**config.mk**
```make
export PLATFORM = ihp-sg13g2
export DESIGN_NAME = oled_power_seq
export DESIGN_NICKNAME = d
export VERILOG_FILES = /design/src/rtl/oled_power_seq.sv
export SDC_FILE = /design/constraint.sdc
export NUM_CORES = 1
export LEC_CHECK = 0
export BUFFER_PORTS_ARGS = -buffer_cell sg13g2_buf_2
export CAP_MARGIN = 40
export CORE_MARGIN = 22
export CORE_UTILIZATION = 56
export DETAILED_ROUTE_END_ITERATION = 10
export PLACE_DENSITY = 0.79
export SKIP_LAST_GASP = 1
export SLEW_MARGIN = 20
export SYNTH_ARGS = -nofsm -noshare
export SYNTH_HDL_FRONTEND = slang
export SYNTH_SLANG_ARGS = --single-unit
export TNS_END_PERCENT = 100
```
**constraint.sdc**
```tcl
create_clock -name clk -period 1.8 [get_ports clk]
set_clock_uncertainty 0.2 [all_clocks]
set_input_delay 0.18 -clock clk [delete_from_list [all_inputs] [get_ports clk]]
set_output_delay 0.18 -clock clk [all_outputs]
set_load 0.005 [all_outputs]
```
**src/rtl/oled_power_seq.sv**
```systemverilog
// OLED panel power sequencer: walks a fixed step table (pin, delay, SPI command)
// to bring the panel up to ON and back down to OFF.
module oled_power_seq #(
    parameter logic [11:0] T_VDD_MS  = 12'd1,
    parameter logic [11:0] T_RES_MS  = 12'd1,
    parameter logic [11:0] T_VBAT_MS = 12'd100
) (
    input  logic        clk,
    input  logic        rst,
    input  logic        power_on_req,
    input  logic        power_off_req,
    output logic        delay_start,
    output logic [11:0] delay_time_ms,
    input  logic        delay_done,
    output logic        spi_start,
    output logic [7:0]  spi_data,
    input  logic        spi_done,
    output logic        vdd_n,
    output logic        vbat_n,
    output logic        res_n,
    output logic        dc,
    output logic        ready
);

    localparam int unsigned STEP_W = 5;
    localparam int unsigned ARG_W  = 12;

    // Step kinds
    localparam logic [2:0] K_PIN     = 3'd0;
    localparam logic [2:0] K_DLY     = 3'd1;
    localparam logic [2:0] K_SPI     = 3'd2;
    localparam logic [2:0] K_END_ON  = 3'd3;
    localparam logic [2:0] K_END_OFF = 3'd4;

    // PIN step argument: bit 2 = new level, bits 1:0 = pin select
    localparam logic [1:0] PIN_VDD  = 2'd0;
    localparam logic [1:0] PIN_RES  = 2'd1;
    localparam logic [1:0] PIN_VBAT = 2'd2;

    // First step of the power-down table
    localparam logic [STEP_W-1:0] STEP_DOWN = STEP_W'(19);

    typedef enum logic [2:0] {
        S_OFF,
        S_FETCH,
        S_DLY_REQ,
        S_DLY_WAIT,
        S_SPI_REQ,
        S_SPI_WAIT,
        S_ON
    } state_t;

    state_t              r_state;
    state_t              w_state_nxt;
    logic [STEP_W-1:0]   r_step;
    logic [STEP_W-1:0]   w_step_nxt;
    logic                r_pend_off;
    logic                w_pend_off_nxt;
    logic                r_wait_first;

    logic [2:0]          w_kind;
    logic [ARG_W-1:0]    w_arg;

    logic                r_delay_start;
    logic [11:0]         r_delay_time_ms;
    logic                r_spi_start;
    logic [7:0]          r_spi_data;
    logic                r_vdd_n;
    logic                r_vbat_n;
    logic                r_res_n;
    logic                r_ready;

    logic                w_delay_start_nxt;
    logic [11:0]         w_delay_time_ms_nxt;
    logic                w_spi_start_nxt;
    logic [7:0]          w_spi_data_nxt;
    logic                w_vdd_n_nxt;
    logic                w_vbat_n_nxt;
    logic                w_res_n_nxt;
    logic                w_ready_nxt;

    // Step table decode: power-up occupies steps 0..18, power-down 19..23
    always_comb begin
        w_kind = K_END_OFF;
        w_arg  = '0;
        case (r_step)
            5'd0:  begin w_kind = K_PIN;    w_arg = {9'd0, 1'b0, PIN_VDD};  end
            5'd1:  begin w_kind = K_DLY;    w_arg = T_VDD_MS;               end
            5'd2:  begin w_kind = K_SPI;    w_arg = 12'h0AE;                end
            5'd3:  begin w_kind = K_PIN;    w_arg = {9'd0, 1'b0, PIN_RES};  end
            5'd4:  begin w_kind = K_DLY;    w_arg = T_RES_MS;               end
            5'd5:  begin w_kind = K_PIN;    w_arg = {9'd0, 1'b1, PIN_RES};  end
            5'd6:  begin w_kind = K_DLY;    w_arg = T_RES_MS;               end
            5'd7:  begin w_kind = K_SPI;    w_arg = 12'h08D;                end
            5'd8:  begin w_kind = K_SPI;    w_arg = 12'h014;                end
            5'd9:  begin w_kind = K_SPI;    w_arg = 12'h0D9;                end
            5'd10: begin w_kind = K_SPI;    w_arg = 12'h0F1;                end
            5'd11: begin w_kind = K_PIN;    w_arg = {9'd0, 1'b0, PIN_VBAT}; end
            5'd12: begin w_kind = K_DLY;    w_arg = T_VBAT_MS;              end
            5'd13: begin w_kind = K_SPI;    w_arg = 12'h0A1;                end
            5'd14: begin w_kind = K_SPI;    w_arg = 12'h0C8;                end
            5'd15: begin w_kind = K_SPI;    w_arg = 12'h0DA;                end
            5'd16: begin w_kind = K_SPI;    w_arg = 12'h020;                end
            5'd17: begin w_kind = K_SPI;    w_arg = 12'h0AF;                end
            5'd18: begin w_kind = K_END_ON;                                 end
            5'd19: begin w_kind = K_SPI;    w_arg = 12'h0AE;                end
            5'd20: begin w_kind = K_PIN;    w_arg = {9'd0, 1'b1, PIN_VBAT}; end
            5'd21: begin w_kind = K_DLY;    w_arg = T_VBAT_MS;              end
            5'd22: begin w_kind = K_PIN;    w_arg = {9'd0, 1'b1, PIN_VDD};  end
            default: begin w_kind = K_END_OFF;                              end
        endcase
    end

    // State register, step pointer, pending-off flag and first-wait-cycle marker
    always_ff @(posedge clk or posedge rst) begin
        if (rst) begin
            r_state      <= S_OFF;
            r_step       <= '0;
            r_pend_off   <= 1'b0;
            r_wait_first <= 1'b0;
        end else begin
            r_state      <= w_state_nxt;
            r_step       <= w_step_nxt;
            r_pend_off   <= w_pend_off_nxt;
            r_wait_first <= (r_state == S_DLY_REQ) || (r_state == S_SPI_REQ);
        end
    end

    // Next-state logic: table walk, handshakes and on/off request handling
    always_comb begin
        w_state_nxt    = r_state;
        w_step_nxt     = r_step;
        w_pend_off_nxt = r_pend_off;

        // Off request during power-up is remembered until ON is reached
        if (power_off_req && (r_state != S_OFF) && (r_state != S_ON) && (r_step < STEP_DOWN))
            w_pend_off_nxt = 1'b1;

        case (r_state)
            S_OFF: begin
                if (power_on_req) begin
                    w_state_nxt    = S_FETCH;
                    w_step_nxt     = '0;
                    w_pend_off_nxt = power_off_req;
                end
            end
            S_FETCH: begin
                case (w_kind)
                    K_PIN:    w_step_nxt = r_step + STEP_W'(1);
                    K_DLY:    if (delay_done) w_state_nxt = S_DLY_REQ;
                    K_SPI:    if (spi_done)   w_state_nxt = S_SPI_REQ;
                    K_END_ON: w_state_nxt = S_ON;
                    default: begin
                        w_state_nxt = S_OFF;
                        w_step_nxt  = '0;
                    end
                endcase
            end
            S_DLY_REQ: w_state_nxt = S_DLY_WAIT;
            S_DLY_WAIT: begin
                if (!r_wait_first && delay_done) begin
                    w_state_nxt = S_FETCH;
                    w_step_nxt  = r_step + STEP_W'(1);
                end
            end
            S_SPI_REQ: w_state_nxt = S_SPI_WAIT;
            S_SPI_WAIT: begin
                if (!r_wait_first && spi_done) begin
                    w_state_nxt = S_FETCH;
                    w_step_nxt  = r_step + STEP_W'(1);
                end
            end
            S_ON: begin
                if (r_pend_off || power_off_req) begin
                    w_state_nxt    = S_FETCH;
                    w_step_nxt     = STEP_DOWN;
                    w_pend_off_nxt = 1'b0;
                end
            end
            default: begin
                w_state_nxt = S_OFF;
                w_step_nxt  = '0;
            end
        endcase
    end

    // Output logic: next values of the registered outputs
    always_comb begin
        w_delay_start_nxt   = 1'b0;
        w_delay_time_ms_nxt = r_delay_time_ms;
        w_spi_start_nxt     = 1'b0;
        w_spi_data_nxt      = r_spi_data;
        w_vdd_n_nxt         = r_vdd_n;
        w_vbat_n_nxt        = r_vbat_n;
        w_res_n_nxt         = r_res_n;
        w_ready_nxt         = (w_state_nxt == S_ON);

        if ((r_state == S_FETCH) && (w_state_nxt == S_DLY_REQ)) begin
            w_delay_start_nxt   = 1'b1;
            w_delay_time_ms_nxt = w_arg;
        end
        if ((r_state == S_FETCH) && (w_state_nxt == S_SPI_REQ)) begin
            w_spi_start_nxt = 1'b1;
            w_spi_data_nxt  = w_arg[7:0];
        end
        if ((r_state == S_FETCH) && (w_kind == K_PIN)) begin
            case (w_arg[1:0])
                PIN_VDD:  w_vdd_n_nxt  = w_arg[2];
                PIN_RES:  w_res_n_nxt  = w_arg[2];
                PIN_VBAT: w_vbat_n_nxt = w_arg[2];
                default:  ;
            endcase
        end
    end

    // Output registers
    always_ff @(posedge clk or posedge rst) begin
        if (rst) begin
            r_delay_start   <= 1'b0;
            r_delay_time_ms <= '0;
            r_spi_start     <= 1'b0;
            r_spi_data      <= '0;
            r_vdd_n         <= 1'b1;
            r_vbat_n        <= 1'b1;
            r_res_n         <= 1'b1;
            r_ready         <= 1'b0;
        end else begin
            r_delay_start   <= w_delay_start_nxt;
            r_delay_time_ms <= w_delay_time_ms_nxt;
            r_spi_start     <= w_spi_start_nxt;
            r_spi_data      <= w_spi_data_nxt;
            r_vdd_n         <= w_vdd_n_nxt;
            r_vbat_n        <= w_vbat_n_nxt;
            r_res_n         <= w_res_n_nxt;
            r_ready         <= w_ready_nxt;
        end
    end

    assign delay_start   = r_delay_start;
    assign delay_time_ms = r_delay_time_ms;
    assign spi_start     = r_spi_start;
    assign spi_data      = r_spi_data;
    assign vdd_n         = r_vdd_n;
    assign vbat_n        = r_vbat_n;
    assign res_n         = r_res_n;
    assign ready         = r_ready;
    // All transfers are commands, so D/C stays low
    assign dc            = 1'b0;

endmodule

```
[After elaboration in Yosys (flattened, before gate mapping)]
Cells that the tools add are included.
Operators by class
  add/sub/neg operators: 1
  magnitude comparators: 1
  equal/unequal tests: 42
  multiplexer cells: 22
  bitwise operators: 1
  reduce and logical (&&, ||, !) cells: 28
Operator list (number)
  case mux 8 bit (16 select lines): 1
  == test 5 x 4 -> 1 bit, second input constant: 8
  == test 5 bit, second input constant: 7
  case mux 5 bit (6 select lines): 1
  case mux 3 bit (4 select lines): 2
  case mux 3 bit (7 select lines): 1
  == test 5 x 3 -> 1 bit, second input constant: 4
  2-to-1 mux 5 bit: 4
  2-to-1 mux 3 bit: 6
  == test 3 x 2 -> 1 bit, second input constant: 5
  == test 3 bit, second input constant: 5
  OR reduction 11 bit: 1
  == test 5 x 2 -> 1 bit, second input constant: 2
  inequality test 2 bit, second input constant: 5
  case mux 5 bit (2 select lines): 1
  logical AND 1 bit: 8
  == test 3 x 1 -> 1 bit, second input constant: 2
  zero test 3 bit: 2
  AND reduction 2 bit: 3
  AND reduction 6 bit: 1
  OR reduction 2 bit: 3
  OR reduction 6 bit: 1
  adder 5 x 1 -> 5 bit, second input constant: 1
  == test 5 x 1 -> 1 bit, second input constant: 1
  15 further kinds: 20
Storage, ports and cells
  register bits after elaboration: 36
  bits of input ports: 6
  output and inout bits: 27
  logic and storage cells: 107

[Depth between registers and ports, before layout]
Gate-level depths: netlist (run 1).
  depth in word-level cells: 9
  gate-level depth with buffers: 10
  gate-level depth less buffers: 6

[Least setup slack after synthesis (run 1)]
OpenSTA, ideal clock, no wires.
  path kind: register -> register
  start: reg r_step[1]
  end: reg r_vbat_n (netlist: vbat_n)
  arrival time: 0.970 ns
  path slack: 0.508 ns
  stages on the path, launching flop included: 9
  buffers on the path: 3
  path through: dfrbpq_1 > buf_8 > and2_1 > buf_2 > buf_2 > a22oi_1 > o21ai_1 > nor2b_1 > mux2_1
Between the ends
  cells in the longest elaborated chain, start to end: 6
  elaborated cells on any way between the ends: 35
  classes of those cells: eq/ne: 23; mux: 2; reduce/logical: 10
Ends and longest elaborated chain
  start, declared: line 55  | logic [STEP_W-1:0] r_step;
  start signal, assigned: line 123  | r_step <= w_step_nxt;
  == test 5 bit, or another cell as far along: line 86  | case (r_step)
  OR reduction 11 bit (no source line), or another cell as far along
  case mux 3 bit (4 select lines): line 86
  zero test 3 bit: line 206  | if ((r_state == S_FETCH) && (w_kind == K_PIN)) begin
  logical AND 1 bit: line 206
  AND reduction 2 bit (no source line)
  end signal, assigned: line 233  | r_vbat_n <= w_vbat_n_nxt;
  end, declared: line 69  | logic r_vbat_n;
Parallel ways exist; a longest one is shown, timed or not.
A chain may end at the register's enable or synchronous reset.

[Worst setup path in the final report (run 1)]
  start: reg r_step[1]
  end: reg r_delay_time_ms[5] (netlist: delay_time_ms[5])
Between the ends
  cells in the longest elaborated chain, start to end: 8
  elaborated cells on any way between the ends: 39
  classes of those cells: eq/ne: 26; mux: 4; reduce/logical: 9
Ends and longest elaborated chain
  == test 5 bit, or another cell as far along: line 86
  OR reduction 11 bit (no source line), or another cell as far along
  case mux 3 bit (4 select lines): line 86
  == test 3 x 2 -> 1 bit, or another cell as far along: line 148  | case (w_kind)
  case mux 3 bit (4 select lines): line 148
  case mux 3 bit (7 select lines): line 139  | case (r_state)
  == test 3 x 2 -> 1 bit: line 198  | if ((r_state == S_FETCH) && (w_state_nxt == S_DLY_REQ)) begin
  logical AND 1 bit: line 198
  end signal, assigned: line 229  | r_delay_time_ms <= w_delay_time_ms_nxt;
  end, declared: line 65  | logic [11:0] r_delay_time_ms;
Parallel ways exist; a longest one is shown, timed or not.

==> flow_summary.json, run 1 <==
{
  "finalHoldViolCount": 0,
  "overflow": 0,
  "cts_buffer_depth": 2,
  "setup_ws_ns": 0.161,
  "avgRoutedWirePerCell_um": 23.8,
  "cts_tree": "built",
  "row_count": 21,
  "place_inst": 300,
  "power.switching_mw": 0.992,
  "cp_data_arrival_time_ns": 1.54,
  "grt_pass1_vias": 1917,
  "drv_cap": 0,
  "htreeDepth": 3,
  "peakVddDrop_v": 0.00638,
  "synth_area_leaders": "dfrbpq_1 (41%), o21ai_1 (10%), mux2_1 (5.3%)",
  "place_congestion": 0.490,
  "ys_warn_count": 1,
  "pre_cts_slack_ns": 0.221,
  "clkPwrFrac_pct": 12.0,
  "seqPwrFrac_pct": 46.2,
  "area_growth_pct": 10.2,
  "fin_tns_setup_ns": 0,
  "tap_cells": 0,
  "critPathMaxFanout": 8,
  "synthMostInstantiatedCell": "o21ai_1",
  "start_util_pct": 58.1,
  "nNetsFinal": 318,
  "drive_above_1_share_pct": 15.8,
  "power.leakage_nw": 168,
  "cts_root_buf": "buf_4",
  "power.internal_mw": 1.93,
  "grt_usage_pct": 6.64,
  "drtPass1Iterations": 4,
  "multi_input_area_um2": 1830,
  "period_share_pct": 91.0,
  "core-area_um2": 6520,
  "pwr-share-comb_pct": 41.8,
  "drv_fanout": 0,
  "finalWorstPathRequiredPeriod_ns": 1.64,
  "cp_common_cell": "mux2_1",
  "startpoint_type": "flip-flop",
  "synthDistinctLibCells": 30,
  "final_cells": 310,
  "pin_count": 33,
  "fill_cells": 340,
  "fp.dieH_um": 126,
  "crit_path_end_kind": "flip-flop",
  "relSlewSlack_pct": 89.9,
  "ys_seq_area_share_pct": 41.4,
  "grt_max_degree": 9,
  "swShare_pct": 34.0,
  "crit_required_ns": 1.70,
  "crit_path_cell_trace": "buf_2, nor2b_2, mux2_1, a22oi_1, o21ai_1, nand3_1, buf_1, mux2_1",
  "post_synth.cell_area_avg_um2": 14.6,
  "cts_setup_buffers": 0,
  "max_stage_delay_ns": 0.25,
  "wl_um": 7380,
  "clk_pin_slew_ns": 0.05,
  "synth_flop_cell": "dfrbpq_1",
  "drtIter0Drc": 142,
  "route.detailed.drc": 0,
  "status": "completed",
  "r2r_slack_ns": 0.16,
  "synth_seq_cells": 32,
  "fin_util_pct": 64.0,
  "grt_antenna_before_repair": 0,
  "worst_slew_pin_slew_ns": 0.253,
  "rsz0062_at_grt": "false",
  "r2r_cells": 8,
  "numCtsBuffers": 9,
  "synth_top_area_share_pct": 41.4,
  "die-area_um2": 15900,
  "grt_pass1_wl_um": 11800,
  "synth_top_area_cell": "dfrbpq_1",
  "max_freq_mhz": 610,
  "syn_area_um2": 3780,
  "drtAntennaViolNets": 0,
  "cp_slowest_cell": "dfrbpq_1",
  "insertion_delay_ns": 0.23,
  "min_path_type": "in2async",
  "drv_slew": 0,
  "routed_via_density": 6.23,
  "dp_hpwl_um": 5900,
  "diodes": 0,
  "synthTopCellsByCount": "o21ai_1 (42), dfrbpq_1 (32), nand2_1 (24)",
  "cts_sinks": 32,
  "io_buffer_count": 27,
  "synthCells": 259,
  "seqCellArea_um2": 1570,
  "worstSetupPathType": "reg2reg",
  "power_density_nw_per_um2": 701,
  "finalSetupViolCount": 0,
  "die_width_um": 126,
  "num_vias": 1932
}
-- area by class of cell --
cell class,count,share of cell area [%]
multi-input cells,187,43.9
flip-flops and latches,32,37.6
repair buffers,63,12.5
clock buffers,9,3.13
inverters,14,1.96
tie cells,5,0.871
-- kinds of logic after synthesis --
kind of cell,Yosys count,share of synthesized area (%)
and+or+nand+nor,100,22.8
DFF,32,41.4
muxes,11,5.28
AOI/OAI and AO/OA,74,19.5
other,1,0.192
buffers and inverters,39,10.0
xor gates and xnor gates,2,0.767
-- final timing paths --
kind,startpoint,endpoint
hold / removal,rst,spi_start
hold reg to reg,delay_time_ms[7],delay_time_ms[7]
max in group asynchronous,rst,r_step[2]
setup / recovery,r_step[1],delay_time_ms[5]
setup reg to reg,r_step[1],delay_time_ms[5]
min in group clk,spi_done,r_state[0]
-- worst max-delay path, delay by kind of cell, from the launching register on --
| family | cells | cell delay (ns) |
|---|---|---|
| compound gates | 2 | 0.19 |
| flops | 1 | 0.25 |
| simple gates | 2 | 0.26 |
| buf+inv | 2 | 0.32 |
| mux | 2 | 0.29 |
-- registers in the layout, indices dropped and copies added, names as in the netlist --
signal and count:
delay_time_ms 8, spi_data 8, r_step 5, r_state 3, delay_start 1, r_pend_off 1
r_wait_first 1, ready 1, res_n 1, spi_start 1, vbat_n 1, vdd_n 1
-- placed cells by master, fill, tap and decap left out, types with 4 or more instances in the layout --
| master | n |
|---|---|
| a21oi_1 | 11 |
| buf_4 | 9 |
| or2_1 | 4 |
| nand3_1 | 12 |
| nor2b_1 | 7 |
| nor3_1 | 7 |
| nand2b_1 | 8 |
| a221oi_1 | 6 |
| a22oi_1 | 12 |
| inv_1 | 11 |
| nand2_1 | 24 |
| dfrbpq_1 | 32 |
| nor2_1 | 21 |
| o21ai_1 | 42 |
| and2_1 | 7 |
| tielo | 5 |
| mux2_1 | 11 |
| buf_2 | 31 |
| buf_1 | 31 |
-- stage by stage --
| stage | cell area [um2] | hold WS [ns] | power [mW] |
|---|---|---|---|
| after floorplan | 3810 | 0.0625 | 2.26 |
| after global routing | 4170 | 0.0413 | 3.11 |
| final | 4170 | 0.0453 | 2.92 |
| after global placement | 4020 | 0.0650 | 2.53 |
| after CTS | 4170 | 0.0411 | 2.91 |
| after detailed placement | 4020 | 0.0665 | 2.56 |
-- power by group through the flow --
stage / Combinational (mW) / Clock (mW) / Sequential [mW]
detailed placement: 1.20 / 0 / 1.36
global route: 1.36 / 0.385 / 1.37
CTS: 1.21 / 0.357 / 1.35
finish: 1.22 / 0.350 / 1.35
global placement: 1.18 / 0 / 1.35
floorplan: 0.951 / 0 / 1.31
-- per-layer routing --
metal	wire [um]	GRT usage (%)	vias to the layer above
Metal2	3970	17.5	860
Metal5	0	0	-
Metal1	-	-	1009
Metal3	3170	10.0	63
Metal4	246	0	0
-- repair_timing --
item                                   4_1_cts  5_1_grt
gates resized for setup                      0        0
hold buffers                                 1        0
endpoints found under the hold margin        1        0
No activity file was read; power rests on OpenSTA's default activity.
==> run 2, diff against run 1 <==
CTS_CLUSTER_SIZE = 4   (was unset)
clock period = 2.1 ns   (was 1.8 ns; I/O delays follow)
==> run 2 against run 1 <==
  * Die area did not move
  * Setup slack better by 0.26 ns
  * Power decreased by 15%
  * Largest power group unchanged
==> flow_summary.json, run 2 (synthesized netlist as in run 1, its figures left out) <==
{
  "dp_hpwl_um": 5870,
  "cp_common_cell": "buf_1",
  "cts_tree": "built",
  "drtIter0Drc": 138,
  "grt_max_degree": 9,
  "io_buffer_count": 27,
  "relSlewSlack_pct": 85.9,
  "cp.depth": 9,
  "avgRoutedWirePerCell_um": 24.3,
  "cp_data_arrival_time_ns": 1.57,
  "power.switching_mw": 0.835,
  "place_inst": 297,
  "swShare_pct": 33.7,
  "overflow": 0,
  "layout_common_cells": "o21ai_1 (42), dfrbpq_1 (32), buf_1 (32)",
  "r2r_slack_ns": 0.42,
  "power.leakage_nw": 168,
  "cp_slowest_cell": "a221oi_1",
  "finalSetupViolCount": 0,
  "power_density_nw_per_um2": 600,
  "rr_startpoint": "r_step[0]",
  "peakVddDrop_v": 0.00715,
  "crit_path_cell_trace": "buf_1, buf_1, nand2b_2, a21oi_2, a221oi_1, nand3_1, buf_1, a22oi_1, o21ai_1",
  "cp.buffers_inverters": 3,
  "max_freq_mhz": 595,
  "htreeDepth": 3,
  "drive_above_1_share_pct": 14.7,
  "power.internal_mw": 1.65,
  "row_count": 21,
  "final_cells": 307,
  "crit_path_end_kind": "flip-flop",
  "place_congestion": 0.490,
  "clk_pin_slew_ns": 0.04,
  "insertion_delay_ns": 0.22,
  "fp.dieH_um": 126,
  "cts_buffer_depth": 2,
  "fill_cells": 360,
  "fin_hold_ws_ns": 0.0311,
  "cts_root_buf": "buf_4",
  "drtPass1Iterations": 4,
  "r2r_cells": 9,
  "clkPwrFrac_pct": 11.9,
  "die_width_um": 126,
  "grt_pass1_wl_um": 12000,
  "route.detailed.drc": 0,
  "diodes": 0,
  "worstSetupPathType": "reg2reg",
  "numCtsBuffers": 9,
  "rr_endpoint": "r_step[1]",
  "pwr-share-comb_pct": 41.9,
  "max_stage_delay_ns": 0.20,
  "finalHoldViolCount": 0,
  "num_vias": 1941,
  "start_util_pct": 58.1,
  "area_growth_pct": 9.40,
  "grt_antenna_before_repair": 0,
  "path_delay_family": "buffers and inverters",
  "finalWorstPathRequiredPeriod_ns": 1.68,
  "drv_cap": 0,
  "startpoint": "r_step[0]",
  "crit_required_ns": 1.99,
  "pin_count": 33,
  "crit_path_end": "r_step[1]",
  "final_common_cell": "o21ai_1",
  "seqCellArea_um2": 1570,
  "drv_slew": 0,
  "period_share_pct": 80.1,
  "startpoint_type": "flip-flop",
  "die-area_um2": 15900,
  "cts_setup_buffers": 0,
  "status": "completed",
  "grt_pass1_vias": 1946,
  "grt_usage_pct": 6.71,
  "routed_via_density": 6.32,
  "fin_util_pct": 63.5,
  "wl_um": 7450,
  "tap_cells": 0,
  "fin_tns_setup_ns": 0,
  "multi_input_area_um2": 1830,
  "nNetsFinal": 315,
  "worst_slew_pin_slew_ns": 0.354,
  "p_total_mw": 2.48,
  "cts_sinks": 32,
  "min_path_type": "in2async",
  "drtAntennaViolNets": 0,
  "critPathMaxFanout": 8,
  "core-area_um2": 6520,
  "drv_fanout": 0,
  "rsz0062_at_grt": "false",
  "seqPwrFrac_pct": 46.3
}
run 2: worst min-delay path by stage:
| stage | from | to | slack, ns |
|---|---|---|---|
| 2_1_floorplan | delay_time_ms[1] | delay_time_ms[1] | 0.06 |
| 5_1_grt | rst | delay_time_ms[1] | 0.02 |
| 6_report | rst | delay_time_ms[1] | 0.03 |
| 4_1_cts | rst | delay_time_ms[1] | 0.02 |
| 3_5_place_dp | delay_time_ms[7] | delay_time_ms[7] | 0.06 |
| 3_3_place_gp | delay_time_ms[4] | delay_time_ms[4] | 0.06 |
run 2: area by class of cell:
type                            instances  share of cell area, %
Timing Repair Buffer                   60                   11.9
Sequential cell                        32                   37.9
Tie cell                                5                  0.877
Clock buffer                            9                   3.16
Inverter                               14                   1.97
Multi-Input combinational cell        187                   44.2
run 2: timing repair:
| item | CTS | global route |
|---|---|---|
| hold buffers | 1 | 0 |
| hold endpoints to repair | 1 | 0 |
| endpoints found under the setup margin | 0 | 0 |
| gates resized for setup | 0 | 0 |
run 2: per-stage QoR:
| step | instance area [um2] | setup slack, ns |
|---|---|---|
| floorplan | 3810 | 0.808 |
| global placement | 3990 | 0.464 |
| detailed placement | 3990 | 0.449 |
| CTS | 4140 | 0.440 |
| global route | 4140 | 0.304 |
| finish | 4140 | 0.419 |
run 2: routing by layer:
layer	vias to the layer above	wire, um	global-route usage (%)
Metal5	-	21	0
Metal4	2	530	0.268
Metal3	87	3120	9.80
Metal2	845	3790	17.9
Metal1	1007	-	-
run 2: power by group through the flow:
stage               Combinational, mW  Sequential [mW]  Clock [mW]
floorplan                       0.815             1.12           0
global placement                 1.00             1.15           0
detailed placement               1.03             1.16           0
CTS                              1.04             1.15       0.306
global route                     1.15             1.16       0.331
finish                           1.04             1.15       0.295
==> run 3, diff against run 2 <==
CORE_UTILIZATION = 52   (was 56)
PLACE_DENSITY = 0.77   (was 0.79)
clock period = 1.5 ns   (was 2.1 ns; I/O delays follow)
==> run 3 against run 2 <==
  * First-iteration DRC count down 17%
  * Global-route usage down 0.16 points
  * Non-clock buffer count up 34
  * Final cell count up 11%
  * Die area up 5.0%
  * Via count up 6.8%
  * Critical endpoint unchanged
  * Combinational power up 62%
  * Count of clock-buffer cells in the layout unchanged
  * Flip-flop and latch count unchanged
  * Clock power up 41%
  * Sequential share of layout area down 2.8 points
==> flow_summary.json, run 3 (synthesized netlist as in run 1, its figures left out) <==
{
  "dp_hpwl_um": 5920,
  "wl_um": 7630,
  "drv_slew": 0,
  "fin_util_pct": 63.6,
  "cts_sinks": 32,
  "insertion_delay_ns": 0.23,
  "avgRoutedWirePerCell_um": 22.4,
  "min_path_type": "in2reg",
  "tap_cells": 0,
  "finalWorstPathRequiredPeriod_ns": 1.47,
  "use_metal2_pct": 16.7,
  "power_density_nw_per_um2": 825,
  "area_growth_pct": 18.7,
  "grt_max_degree": 9,
  "core-area_um2": 7070,
  "cp_common_cell": "buf_2",
  "finalHoldViolCount": 0,
  "start_util_pct": 53.5,
  "crit_path_cell_trace": "dlygate4sd3_1, buf_2, or2_1, nor3_1, a221oi_1, nand3_1, buf_2, buf_1, o21ai_1",
  "grt_pass1_wl_um": 12000,
  "cp_slowest_cell": "dlygate4sd3_1",
  "pin_count": 33,
  "drtIter0Drc": 114,
  "routed_via_density": 6.08,
  "rr_startpoint": "r_step[4]",
  "drv_fanout": 0,
  "cts_buffer_depth": 2,
  "grt_usage_pct": 6.55,
  "route.detailed.drc": 0,
  "cp_data_arrival_time_ns": 1.36,
  "pre_cts_slack_ns": -0.0397,
  "overflow": 0,
  "top_usage_layer": "Metal2",
  "max_stage_delay_ns": 0.34,
  "worst_slew_pin_slew_ns": 0.227,
  "die-area_um2": 16700,
  "grt_use_metal3_pct": 10.3,
  "layout_common_cells": "buf_1 (47), o21ai_1 (42), buf_2 (41)",
  "numCtsBuffers": 9,
  "crit_path_end_kind": "flip-flop",
  "place_congestion": 0.487,
  "nNetsFinal": 349,
  "final_common_cell": "buf_1",
  "fin_tns_setup_ns": 0,
  "row_count": 22,
  "clk_pin_slew_ns": 0.04,
  "min_path_cells": 5,
  "startpoint_type": "input pin",
  "num_vias": 2073,
  "drv_cap": 0,
  "holdPathEnd": "r_pend_off",
  "grt_pass1_vias": 2035,
  "grt_use_metal4_pct": 0,
  "diodes": 0,
  "period_share_pct": 97.7,
  "drtAntennaViolNets": 0,
  "cts_root_buf": "buf_4",
  "drive_above_1_share_pct": 20.8,
  "drtPass1Iterations": 4,
  "relSlewSlack_pct": 91.0,
  "critPathMaxFanout": 7,
  "htreeDepth": 3,
  "r2r_cells": 8,
  "power.leakage_nw": 184,
  "hp-start": "power_on_req",
  "finalSetupViolCount": 0,
  "crit_required_ns": 1.39,
  "io_buffer_count": 27,
  "max_freq_mhz": 682,
  "cts_tree": "built",
  "fp.dieH_um": 129,
  "grt_antenna_before_repair": 0,
  "r2r_slack_ns": 0.08,
  "worstSetupPathType": "in2reg",
  "rr_endpoint": "r_step[1]",
  "die_width_um": 129,
  "setup_ws_ns": 0.0341,
  "status": "completed",
  "peakVddDrop_v": 0.0118
}
[run 3: changes by cell type in the layout (fill, tap and decap cells not counted), sizes merged]
cell / change
buf: +33
dlygate4sd3: +1
[run 3: final cells by class]
| cell class | instances | area (um2) |
|---|---|---|
| multi-input combinational | 187 | 1850 |
| timing repair buffer | 94 | 822 |
| sequential | 32 | 1570 |
| clock buffer | 9 | 131 |
| fill | 383 | 2570 |
| tie | 5 | 36.3 |
| inverter | 14 | 81.6 |
[run 3: worst max-delay path, delay by kind of cell]
kind            cells  cell delay [ns]
buf+inv             4             0.63
simple gates        3             0.32
compound gates      2             0.24
[run 3: through the flow]
step / area (um2) / instances / hold slack [ns] / total power, mW
3_5_place_dp: 4200 / 322 / 0.0656 / 3.18
4_1_cts: 4390 / 335 / 0.0331 / 3.62
6_report: 4490 / 341 / 0.0424 / 3.71
5_1_grt: 4490 / 341 / 0.0418 / 3.95
3_3_place_gp: 4200 / 322 / 0.0630 / 3.16
2_1_floorplan: 3810 / 263 / 0.0435 / 2.72
[run 3: what timing repair did]
action / CTS / global route
hold buffers: 2 / 0
pin swaps: 2 / 7
hold endpoints to repair: 2 / 0
setup buffers: 2 / 6
gates cloned: 0 / 0
endpoints found under the setup margin: 11 / 20
gates resized for setup: 1 / 16
[run 3: worst max-delay path by stage]
stage / startpoint / cells after the start / to
5_1_grt: r_step[4] / 8 / r_step[1]
4_1_cts: r_step[1] / 8 / r_step[3]
3_3_place_gp: r_step[0] / 7 / delay_time_ms[7]
2_1_floorplan: r_step[1] / 8 / vbat_n
6_report: power_off_req / 9 / r_step[1]
3_5_place_dp: r_step[0] / 8 / spi_data[4]
[run 3: routing by layer]
layer / routed length (um) / up-vias
Metal1: - / 1080
Metal2: 3980 / 913
Metal3: 3270 / 80
Metal4: 376 / 0
Metal5: 0 / -
[run 3: power by group]
group | switching, mW | total, mW | internal (mW)
Combinational | 0.913 | 1.68 | 0.769
Sequential | 0.108 | 1.61 | 1.50
Clock | 0.196 | 0.415 | 0.219
